$ cat src/rtl/vector_output_unpacker.sv
// Buffers whole vectors from the CPU write-back port in a small FIFO and replays
// them one element per handshake, flagging vectors lost when the FIFO is full.
module vector_output_unpacker #(
    parameter int DATA_WIDTH  = 19,
    parameter int VECTOR_SIZE = 6,
    parameter int FIFO_DEPTH  = 4
) (
    input  logic                                  clock,
    input  logic                                  reset,
    input  logic [VECTOR_SIZE*DATA_WIDTH-1:0]     vectorIn,
    input  logic                                  vectorValid,
    output logic [DATA_WIDTH-1:0]                 elementOut,
    output logic                                  elementValid,
    input  logic                                  elementReady,
    output logic [$clog2(VECTOR_SIZE)-1:0]        elementIndex,
    output logic                                  lastElement,
    output logic [$clog2(FIFO_DEPTH+1)-1:0]       fifoCount,
    output logic                                  almostFull,
    output logic                                  overflow
);
    localparam int VEC_W = VECTOR_SIZE * DATA_WIDTH;
    localparam int IDX_W = $clog2(VECTOR_SIZE);
    localparam int PTR_W = $clog2(FIFO_DEPTH);
    localparam int CNT_W = $clog2(FIFO_DEPTH + 1);
    localparam logic [IDX_W-1:0] LAST_IDX = IDX_W'(VECTOR_SIZE - 1);
    localparam logic [CNT_W-1:0] FULL_CNT = CNT_W'(FIFO_DEPTH);
    localparam logic [CNT_W-1:0] AF_CNT   = CNT_W'(FIFO_DEPTH - 1);

    typedef enum logic [0:0] {ST_IDLE = 1'b0, ST_SEND = 1'b1} state_t;

    function automatic logic [DATA_WIDTH-1:0] elem_sel(input logic [VEC_W-1:0] vec,
                                                       input logic [IDX_W-1:0] idx);
        elem_sel = '0;
        for (int k = 0; k < VECTOR_SIZE; k++) begin
            if (idx == IDX_W'(k)) elem_sel = vec[k*DATA_WIDTH +: DATA_WIDTH];
        end
    endfunction

    state_t                 state_q, state_d;
    logic [VEC_W-1:0]       hold_q, hold_d;
    logic [IDX_W-1:0]       idx_q, idx_d;
    logic [VEC_W-1:0]       mem_q [FIFO_DEPTH];
    logic [VEC_W-1:0]       mem_d [FIFO_DEPTH];
    logic [PTR_W-1:0]       wr_ptr_q, wr_ptr_d, rd_ptr_q, rd_ptr_d;
    logic [CNT_W-1:0]       count_q, count_d;
    logic [DATA_WIDTH-1:0]  elem_q, elem_d;
    logic                   valid_q, valid_d, last_q, last_d;
    logic                   af_q, af_d, ovf_q, ovf_d;
    logic                   wr_en_s, pop_s;

    // Serializer: pop a new vector when idle or right after the last element leaves.
    always_comb begin
        state_d = state_q;
        hold_d  = hold_q;
        idx_d   = idx_q;
        pop_s   = 1'b0;
        case (state_q)
            ST_IDLE: begin
                idx_d = '0;
                if (count_q != '0) begin
                    pop_s   = 1'b1;
                    hold_d  = mem_q[rd_ptr_q];
                    state_d = ST_SEND;
                end else begin
                    state_d = ST_IDLE;
                end
            end
            ST_SEND: begin
                if (elementReady) begin
                    if (idx_q != LAST_IDX) begin
                        idx_d = idx_q + IDX_W'(1);
                    end else if (count_q != '0) begin
                        pop_s  = 1'b1;
                        hold_d = mem_q[rd_ptr_q];
                        idx_d  = '0;
                    end else begin
                        state_d = ST_IDLE;
                        idx_d   = '0;
                    end
                end else begin
                    state_d = ST_SEND;
                end
            end
            default: begin
                state_d = ST_IDLE;
                idx_d   = '0;
            end
        endcase
    end

    // FIFO storage, pointers, occupancy and sticky overflow; full check uses count_q.
    always_comb begin
        wr_en_s = vectorValid && (count_q < FULL_CNT);
        mem_d   = mem_q;
        if (wr_en_s) begin
            mem_d[wr_ptr_q] = vectorIn;
            wr_ptr_d        = wr_ptr_q + PTR_W'(1);
        end else begin
            wr_ptr_d        = wr_ptr_q;
        end
        if (pop_s) begin
            rd_ptr_d = rd_ptr_q + PTR_W'(1);
        end else begin
            rd_ptr_d = rd_ptr_q;
        end
        case ({wr_en_s, pop_s})
            2'b10:   count_d = count_q + CNT_W'(1);
            2'b01:   count_d = count_q - CNT_W'(1);
            default: count_d = count_q;
        endcase
        af_d  = (count_d >= AF_CNT);
        ovf_d = ovf_q | (vectorValid & ~wr_en_s);
    end

    // Output stage, computed from next state so every output comes from a flop.
    always_comb begin
        valid_d = (state_d == ST_SEND);
        if (valid_d) begin
            elem_d = elem_sel(hold_d, idx_d);
            last_d = (idx_d == LAST_IDX);
        end else begin
            elem_d = '0;
            last_d = 1'b0;
        end
    end

    // State registers with synchronous reset.
    always_ff @(posedge clock) begin
        if (reset) begin
            state_q  <= ST_IDLE;
            hold_q   <= '0;
            idx_q    <= '0;
            mem_q    <= '{default: '0};
            wr_ptr_q <= '0;
            rd_ptr_q <= '0;
            count_q  <= '0;
            elem_q   <= '0;
            valid_q  <= 1'b0;
            last_q   <= 1'b0;
            af_q     <= 1'b0;
            ovf_q    <= 1'b0;
        end else begin
            state_q  <= state_d;
            hold_q   <= hold_d;
            idx_q    <= idx_d;
            mem_q    <= mem_d;
            wr_ptr_q <= wr_ptr_d;
            rd_ptr_q <= rd_ptr_d;
            count_q  <= count_d;
            elem_q   <= elem_d;
            valid_q  <= valid_d;
            last_q   <= last_d;
            af_q     <= af_d;
            ovf_q    <= ovf_d;
        end
    end

    assign elementOut   = elem_q;
    assign elementValid = valid_q;
    assign elementIndex = idx_q;
    assign lastElement  = last_q;
    assign fifoCount    = count_q;
    assign almostFull   = af_q;
    assign overflow     = ovf_q;
endmodule

$ cat config.mk
export PLATFORM = asap7
export DESIGN_NAME = vector_output_unpacker
export DESIGN_NICKNAME = d
export VERILOG_FILES = /design/src/rtl/vector_output_unpacker.sv
export SDC_FILE = /design/constraint.sdc
export NUM_CORES = 1
export LEC_CHECK = 0
export BUFFER_PORTS_ARGS = -buffer_cell BUFx4_ASAP7_75t_R
export CAP_MARGIN = 10
export CORE_MARGIN = 1
export CORE_UTILIZATION = 49
export CORNER = BC
export DETAILED_ROUTE_END_ITERATION = 8
export GPL_ROUTABILITY_DRIVEN = 0
export PLACE_DENSITY_LB_ADDON = 0.3
export SLEW_MARGIN = 20
export SYNTH_ARGS = -nofsm -noshare
export SYNTH_HDL_FRONTEND = slang
export SYNTH_SLANG_ARGS = --single-unit
$ cat constraint.sdc
# times in ps, capacitances in fF
create_clock -name clock -period 850 [get_ports clock]
set_input_delay 42.5 -clock clock [delete_from_list [all_inputs] [get_ports clock]]
set_output_delay 42.5 -clock clock [all_outputs]
set_load 3 [all_outputs]
==> results.json, run 1 <==
{
  "drt-total-wl_um": 9750,
  "fmax_mhz": 2310,
  "vias_per_cell": 8.40,
  "syn_avg_cell_area_um2": 0.130,
  "fp-row-count": 106,
  "grt_pass1_vias": 26445,
  "die-height_um": 30.8,
  "synthArstFlopShare": 0,
  "cts_setup_buffers": 0,
  "synth_most_common_cell": "OA211x2",
  "p_per_area_mw_per_mm2": 9420,
  "crit_path_end_kind": "flop",
  "route.vias.total": 30027,
  "syn_inst": 3139,
  "wl_per_cell_um": 2.73,
  "synthTopCellsByArea": "DFFHQNx1 43%, OA211x2 22%, NAND2x1 13%",
  "die_area_um2": 949,
  "worstMarginPinSlew_ps": 242,
  "synthDominantCellAreaShare": 0.432,
  "cts.sinks": 603,
  "io_pins": 147,
  "diodes": 0,
  "cts-root-buf": "BUFx8",
  "drive_gt1_frac": 0.399,
  "route.detailed.drc": 0,
  "grt_overflow_total": 0,
  "reg2regPathDepth": 7,
  "rsz0062_at_grt": "no",
  "leakage_uw": 0.288,
  "nFillCells": 4056,
  "final_hold_viol_count": 0,
  "slew_violations": 0,
  "start_util": 0.494,
  "syn_to_final_growth_pct": 8.75,
  "crit_fanout": 68,
  "firstDrtPassIters": 6,
  "r2r-start": "fifoCount[2]",
  "dr_wl_m4_um": 993,
  "core-area_um2": 824,
  "crit_type": "flop to flop",
  "crit_start": "fifoCount[2]",
  "io_buffer_count": 146,
  "cap_violations": 0,
  "worst_hold_path_type": "input pin to flop",
  "synth_common_cells": "769 x OA211x2, 604 x NAND2x1, 603 x DFFHQNx1",
  "final-setup-viol-count": 0,
  "ctsResizeCount": 0,
  "ys_seq_elements": 603,
  "yosysSeqAreaShare": 0.432,
  "synth_nets": 3258,
  "cts_tree": "built",
  "reg2reg_to": "elementOut[17]",
  "slew_headroom": 0.245,
  "grt_usage": 0.119,
  "clock_latency_ps": 82,
  "synth_cell_types": 28,
  "synth_warnings": 1,
  "m2_length_um": 3660,
  "min_period_ps": 433,
  "holdWs_ps": 1.31,
  "die_x_um": 30.8,
  "grt_max_degree": 176,
  "ir_drop_v": 0.00352,
  "highest_layer": "M5",
  "reg2reg_slack_ps": 417,
  "fin_tns_setup_ps": 0,
  "power_uw": 4170,
  "yosys.area.top_type": "DFFHQNx1",
  "fin_skew_ps": 10.8,
  "grt_pass1_wl_um": 14800,
  "final_nets": 3406,
  "required_ps": 923,
  "synth.cell_area_um2": 407,
  "outcome": "completed",
  "endpoint": "elementOut[17]",
  "dp_hpwl_um": 5890,
  "final_antenna_net_count": 0,
  "cts.path.max_buffers": 3,
  "drt_iter0_drc": 1000,
  "worst_setup_path_start_kind": "flop",
  "arrival_ps": 506,
  "numCtsBuffers": 31,
  "h-tree-depth": 1,
  "wl_m3_um": 4860,
  "yosys_most_used_dff": "DFFHQNx1",
  "min_period_over_period": 0.510,
  "clk_pin_slew_ps": 19,
  "hold_buffers": 222
}
-- report_power, final --
part | internal (µW) | switching, µW | leakage [µW] | total, µW
logic | 870 | 828 | 0.177 | 1700
registers | 1460 | 213 | 0.0986 | 1670
clock network | 418 | 381 | 0.0127 | 799
total | 2750 | 1420 | 0.288 | 4170
-- logic make-up (layout without fill, tap and decap cells) --
| kind of cell | after synthesis | in the layout | synth area share |
|---|---|---|---|
| adders and majority gates | 1 | 1 | 0.000502 |
| and+or+nand+nor | 814 | 814 | 0.176 |
| DFF | 603 | 603 | 0.432 |
| AOI/OAI and AO/OA | 1069 | 1069 | 0.295 |
| buffers and inverters | 648 | 819 | 0.0943 |
| xor gates and xnor gates | 4 | 4 | 0.00158 |
-- stage by stage --
stage          instances  cell area, µm²  utilization  setup slack [ps]
2_1_floorplan       3139             407            -               555
3_3_place_gp        3278             410        0.497               428
3_5_place_dp        3281             410        0.498               426
4_1_cts             3559             440        0.534               425
5_1_grt             3576             442        0.537               408
6_report            3576             442        0.537               417
-- critical path, stage by stage, from the launching register on --
cell and delay, ps:
DFFHQNx1 50, AND3x1 23, BUFx3 42, AO21x2 112, BUFx3 90, OA211x2 40
OR4x1 14, OA31x2 21
-- cells in the final DEF (no fill, tap or decap), types with 3 or more instances in the layout --
master,instances
BUFx8,3
AO21x1,175
AOI21x1,69
OA211x2,769
AND2x2,14
AO33x2,17
DFFHQNx1,600
INVx1,341
BUFx4f,7
NOR2x1,5
BUFx3,21
OAI21x1,3
AND3x1,43
OR4x1,25
OA21x2,28
AOI22x1,4
XNOR2x2,3
OA31x2,3
BUFx2,239
BUFx12,4
AND4x1,3
NAND2x1,602
BUFx4,146
INVx3,7
BUFx16f,34
BUFx6f,10
OR3x1,116
-- cell type report --
class	count	area, µm²	area share
clock inverter	7	0.831	0.00188
sequential	603	176	0.398
tap	266	7.76	0.0175
multi-input combinational	1888	193	0.436
clock buffer	49	12.5	0.0282
inverter	345	15.2	0.0343
timing repair buffer	418	37.4	0.0845
-- sequential cells by signal (all words and copies together), names as in the netlist, 2 cells and up --
| register | flops |
|---|---|
| wr_ptr_q | 2 |
| mem_q | 456 |
| hold_q | 114 |
| elementIndex | 3 |
| elementOut | 19 |
| fifoCount | 3 |
| rd_ptr_q | 2 |
-- metal layers --
metal	GRT usage	up-vias
M1	-	11198
M2	0.288	16607
M3	0.246	2028
M4	0.0232	194
M5	0.0192	0
M6	0	0
M7	0	-
-- worst min-delay path by stage --
| stage | startpoint | end | slack, ps | depth (start not counted) |
|---|---|---|---|---|
| 6_report | vectorIn[50] | mem_q[50] | 1 | 3 |
| 5_1_grt | vectorIn[13] | mem_q[241] | 0.04 | 3 |
| 4_1_cts | vectorIn[42] | mem_q[270] | 0.005 | 3 |
| 3_5_place_dp | hold_q[62] | hold_q[62] | 44 | 2 |
| 3_3_place_gp | hold_q[88] | hold_q[88] | 44 | 2 |
| 2_1_floorplan | hold_q[57] | hold_q[57] | 43 | 2 |
(Power assumes the default switching activity.)
==> run 2, diff against run 1 <==
==> constraint.sdc (replaced) <==
# times in ps, capacitances in fF
create_clock -name clock -period 450 [get_ports clock]
set_input_delay 22.5 -clock clock [delete_from_list [all_inputs] [get_ports clock]]
set_output_delay 22.5 -clock clock [all_outputs]
set_load 3 [all_outputs]
==> run 2 against run 1 <==
Count of clock-buffer cells in the layout is 2 lower. Clock skew shrank 0.29 ps. Total power grew 90%. Clock power up 98%.
==> results.json, run 2 (same netlist as run 1, synthesis figures left out) <==
{
  "outcome": "completed",
  "wl_m3_um": 4950,
  "grt_usage": 0.118,
  "final-setup-viol-count": 0,
  "clock_power_share": 0.200,
  "grt_max_degree": 118,
  "drt_iter0_drc": 1020,
  "clock_latency_ps": 84,
  "min_period_ps": 342,
  "fin_util": 0.564,
  "grt_pass1_vias": 28274,
  "firstDrtPassIters": 5,
  "final_common_cell": "OA211x2",
  "final_cell_mix": "769 x OA211x2, 602 x NAND2x1, 600 x DFFHQNx1, 501 x BUFx2, 341 x INVx1",
  "io_buffer_count": 146,
  "h-tree-depth": 1,
  "wl_per_cell_um": 2.50,
  "p_per_area_mw_per_mm2": 17100,
  "drive_gt1_frac": 0.447,
  "crit_fanout": 44,
  "crit_path_end_kind": "flop",
  "numCtsBuffers": 31,
  "required_ps": 523,
  "cap_violations": 0,
  "dp_hpwl_um": 5910,
  "worstMarginPinSlew_ps": 209,
  "worst_setup_path_start_kind": "flop",
  "cts-root-buf": "BUFx8",
  "syn_to_final_growth_pct": 14.3,
  "arrival_ps": 415,
  "ctsResizeCount": 0,
  "crit_type": "flop to flop",
  "die_x_um": 30.8,
  "io_pins": 147,
  "holdWs_ps": 2.76,
  "cts.sinks": 603,
  "largest_reg_flops": 456,
  "ir_drop_v": 0.00731,
  "fp-row-count": 106,
  "final_nets": 3691,
  "fin_skew_ps": 10.5,
  "vias_per_cell": 8.03,
  "slew_headroom": 0.347,
  "final_antenna_net_count": 0,
  "cts_tree": "built",
  "dr_wl_m4_um": 877,
  "rsz0062_at_grt": "no",
  "route.detailed.drc": 0,
  "combPwrFrac": 0.408,
  "min_period_over_period": 0.760,
  "largest_register": "mem_q",
  "p_sw_uw": 2690,
  "die-height_um": 30.8,
  "diodes": 0,
  "power_uw": 7940,
  "slew_violations": 0,
  "power.internal_uw": 5240,
  "fin_tns_setup_ps": 0,
  "drt-total-wl_um": 9660,
  "leakage_uw": 0.305,
  "clk_pin_slew_ps": 26,
  "worst_hold_path_type": "input pin to flop",
  "fmax_mhz": 2930,
  "final_hold_viol_count": 0,
  "cts.path.max_buffers": 3,
  "seqPwrFrac": 0.393,
  "die_area_um2": 949,
  "grt_overflow_total": 0,
  "core-area_um2": 824,
  "m2_length_um": 3600,
  "route.vias.total": 31031,
  "grt_pass1_wl_um": 14900,
  "swShare": 0.339,
  "start_util": 0.494
}
## run 2: cell count changes in the layout (fill, tap and decap cells not counted), sizes merged
cell / delta
BUF: +283
INV: +4
## run 2: metrics by stage
stage	instances	setup slack (ps)	cell area, µm²
detailed placement	3307	115	414
CTS	3863	109	465
global route	3863	94.9	465
finish	3863	108	465
global placement	3305	121	414
floorplan	3139	155	407
## run 2: repair_timing
item | in CTS | in global routing
hold endpoints to repair | 465 | 0
hold buffers | 498 | 0
setup buffers | 0 | 0
## run 2: worst paths after layout
path | start | end | slack [ps] | depth (start not counted)
setup / recovery | elementIndex[1] | elementOut[8] | 108 | 7
hold / removal | vectorIn[59] | mem_q[59] | 3 | 5
setup reg to reg | elementIndex[1] | elementOut[8] | 108 | 7
hold reg to reg | hold_q[11] | hold_q[11] | 45 | 2
## run 2: metal layers
layer / GRT usage / share of wire
M4: 0.0179 / 0.091
M2: 0.279 / 0.37
M5: 0.0205 / 0.025
M3: 0.255 / 0.51
M7: 0 / 0
M6: 0 / 0
## run 2: power groups by stage
stage,logic (µW),registers (µW),clock network [µW]
4_1_cts,3190,3120,1590
5_1_grt,3360,3140,1640
6_report,3230,3120,1580
2_1_floorplan,2780,3070,0
3_5_place_dp,3070,3190,0
3_3_place_gp,3040,3190,0
## run 2: final cells by class
class / instances / area (µm²)
multi-input cells: 1888 / 193
fillers: 4117 / 359
flip-flops and latches: 603 / 176
clock inverters: 11 / 1.20
repair buffers: 703 / 58.8
well taps: 266 / 7.76
clock buffers: 47 / 13.1
inverters: 345 / 15.2
## run 2: critical path, cell delays in order, from the launching register on
cell      delay, ps
DFFHQNx1         55
INVx3            16
OR4x1            47
AO21x2           74
BUFx6f           44
OR3x1            34
AO33x2           29
OA21x2           17
==> run 3, diff against run 2 <==
==> constraint.sdc (replaced) <==
# times in ps, capacitances in fF
create_clock -name clock -period 320 [get_ports clock]
set_input_delay 16 -clock clock [delete_from_list [all_inputs] [get_ports clock]]
set_output_delay 16 -clock clock [all_outputs]
set_load 3 [all_outputs]
==> run 3 against run 2 <==
Sequential share of layout area fell by 0.77 points. Clock power rose by 49%. Worst setup slack got worse by 75 ps. Largest cell class unchanged. Non-clock buffer count rose by 104. Wire length rose by 1.6%. Register-to-register slack got worse by 75 ps. Critical endpoint is now hold_q[98]. Clock skew rose by 0.92 ps. Die area did not move.
==> results.json, run 3 (same netlist as run 1, synthesis figures left out) <==
{
  "outcome": "completed",
  "cts.path.max_buffers": 3,
  "cap_violations": 0,
  "fp-row-count": 106,
  "die_area_um2": 949,
  "p_sw_uw": 3820,
  "multi_input_area_um2": 193,
  "fmax_mhz": 3480,
  "min_period_over_period": 0.897,
  "ir_drop_v": 0.0108,
  "drive_gt1_frac": 0.463,
  "grt_max_degree": 134,
  "wl_per_cell_um": 2.48,
  "nFillCells": 4102,
  "final_cell_mix": "769 x OA211x2, 602 x NAND2x1, 600 x DFFHQNx1, 580 x BUFx2, 341 x INVx1",
  "start_util": 0.494,
  "fin_util": 0.576,
  "reg2reg_to": "hold_q[98]",
  "largest_reg_flops": 456,
  "cp_cell_sequence": "INVx3 -> OR4x1 -> AO21x2 -> BUFx6f -> BUFx3 -> OR3x1 -> OA211x2",
  "final_nets": 3795,
  "grt_overflow_total": 0,
  "firstDrtPassIters": 4,
  "combPwrFrac": 0.408,
  "cts-root-buf": "BUFx8",
  "clk_pin_slew_ps": 17,
  "post_dp_cell_area_um2": 417,
  "crit_slowest_cell": "DFFHQNx1",
  "seqPwrFrac": 0.384,
  "route.vias.total": 31449,
  "crit_start": "elementIndex[1]",
  "reg2reg_slack_ps": 33,
  "largest_register": "mem_q",
  "crit_type": "flop to flop",
  "worst_setup_path_start_kind": "flop",
  "worst_hold_path_type": "input pin to flop",
  "arrival_ps": 361,
  "grt_usage": 0.120,
  "die-height_um": 30.8,
  "fin_tns_setup_ps": 0,
  "endpoint": "hold_q[98]",
  "cts_tree": "built",
  "crit_path_end_kind": "flop",
  "required_ps": 394,
  "cts.sinks": 603,
  "slew_headroom": 0.256,
  "syn_to_final_growth_pct": 16.6,
  "leakage_uw": 0.314,
  "io_pins": 147,
  "grt_pass1_wl_um": 15100,
  "swShare": 0.336,
  "power.internal_uw": 7530,
  "fin_skew_ps": 11.4,
  "final-seq-area_um2": 176,
  "dp_hpwl_um": 6070,
  "rsz0062_at_grt": "no",
  "core-area_um2": 824,
  "final_common_cell": "OA211x2",
  "vias_per_cell": 7.93,
  "r2r-start": "elementIndex[1]",
  "final-setup-viol-count": 0,
  "stdcell_area_um2": 475,
  "reg2regPathDepth": 7,
  "numCtsBuffers": 31,
  "cts_setup_buffers": 0,
  "clock_latency_ps": 83,
  "min_period_ps": 287,
  "final_hold_viol_count": 0,
  "die_x_um": 30.8,
  "h-tree-depth": 1,
  "grt_pass1_vias": 28500,
  "p_per_area_mw_per_mm2": 23900,
  "drt-total-wl_um": 9820,
  "route.detailed.drc": 0,
  "crit_fanout": 16,
  "clock_power_share": 0.207,
  "io_buffer_count": 146,
  "slew_violations": 0,
  "power_uw": 11300,
  "drt_iter0_drc": 936,
  "worstMarginPinSlew_ps": 238,
  "diodes": 0,
  "worst_path_largest_cell_delay_ps": 55,
  "final_antenna_net_count": 0
}
-- run 3: stage by stage --
| stage | instances | setup WS, ps | hold WS [ps] |
|---|---|---|---|
| detailed placement | 3329 | 35.1 | 41.9 |
| CTS | 3966 | 35.3 | 0.245 |
| finish | 3966 | 32.9 | 2.84 |
| global route | 3966 | 28.4 | 0.124 |
| global placement | 3329 | 41.5 | 41.8 |
| floorplan | 3139 | 25.3 | 20.0 |
-- run 3: worst min-delay path by stage --
| stage | endpoint | cells after the start | slack (ps) | startpoint |
|---|---|---|---|---|
| floorplan | elementIndex[0] | 2 | 20 | reset |
| CTS | mem_q[49] | 5 | 0.2 | vectorIn[49] |
| detailed placement | elementIndex[2] | 3 | 42 | reset |
| finish | mem_q[119] | 5 | 3 | vectorIn[5] |
| global route | mem_q[208] | 5 | 0.1 | vectorIn[94] |
| global placement | elementIndex[0] | 3 | 42 | reset |
-- run 3: metal layers --
metal,vias to the layer above,wire (µm),global-route usage
M7,-,0,0
M6,0,0,0
M5,2,232,0.0174
M4,188,879,0.0178
M3,1982,5060,0.259
M2,17300,3650,0.283
M1,11977,-,-
-- run 3: cell type report --
cell class	count	share of cell area
flip-flops and latches	603	0.371
multi-input cells	1888	0.406
clock inverters	13	0.00292
inverters	345	0.0320
well taps	266	0.0163
clock buffers	44	0.0294
repair buffers	807	0.142
-- run 3: what timing repair did --
| item | in CTS | in global routing |
|---|---|---|
| setup endpoints to repair | 0 | 0 |
| hold buffers | 580 | 0 |
| resized for setup | 0 | 0 |
| endpoints found under the hold margin | 467 | 0 |
-- run 3: power groups by stage --
stage | sequential, µW | clock (µW) | combinational, µW
global route | 4380 | 2430 | 4810
CTS | 4370 | 2360 | 4570
finish | 4360 | 2350 | 4630
floorplan | 4320 | 0 | 3910
detailed placement | 4470 | 0 | 4380
global placement | 4460 | 0 | 4330
-- run 3: worst max-delay path: cells and delay by family, from the launching register on --
| kind | cells | cell delay (ps) |
|---|---|---|
| AOI/OAI and AO/OA | 2 | 71 |
| buffers and inverters | 3 | 73 |
| DFF | 1 | 55 |
| and+or+nand+nor | 2 | 72 |
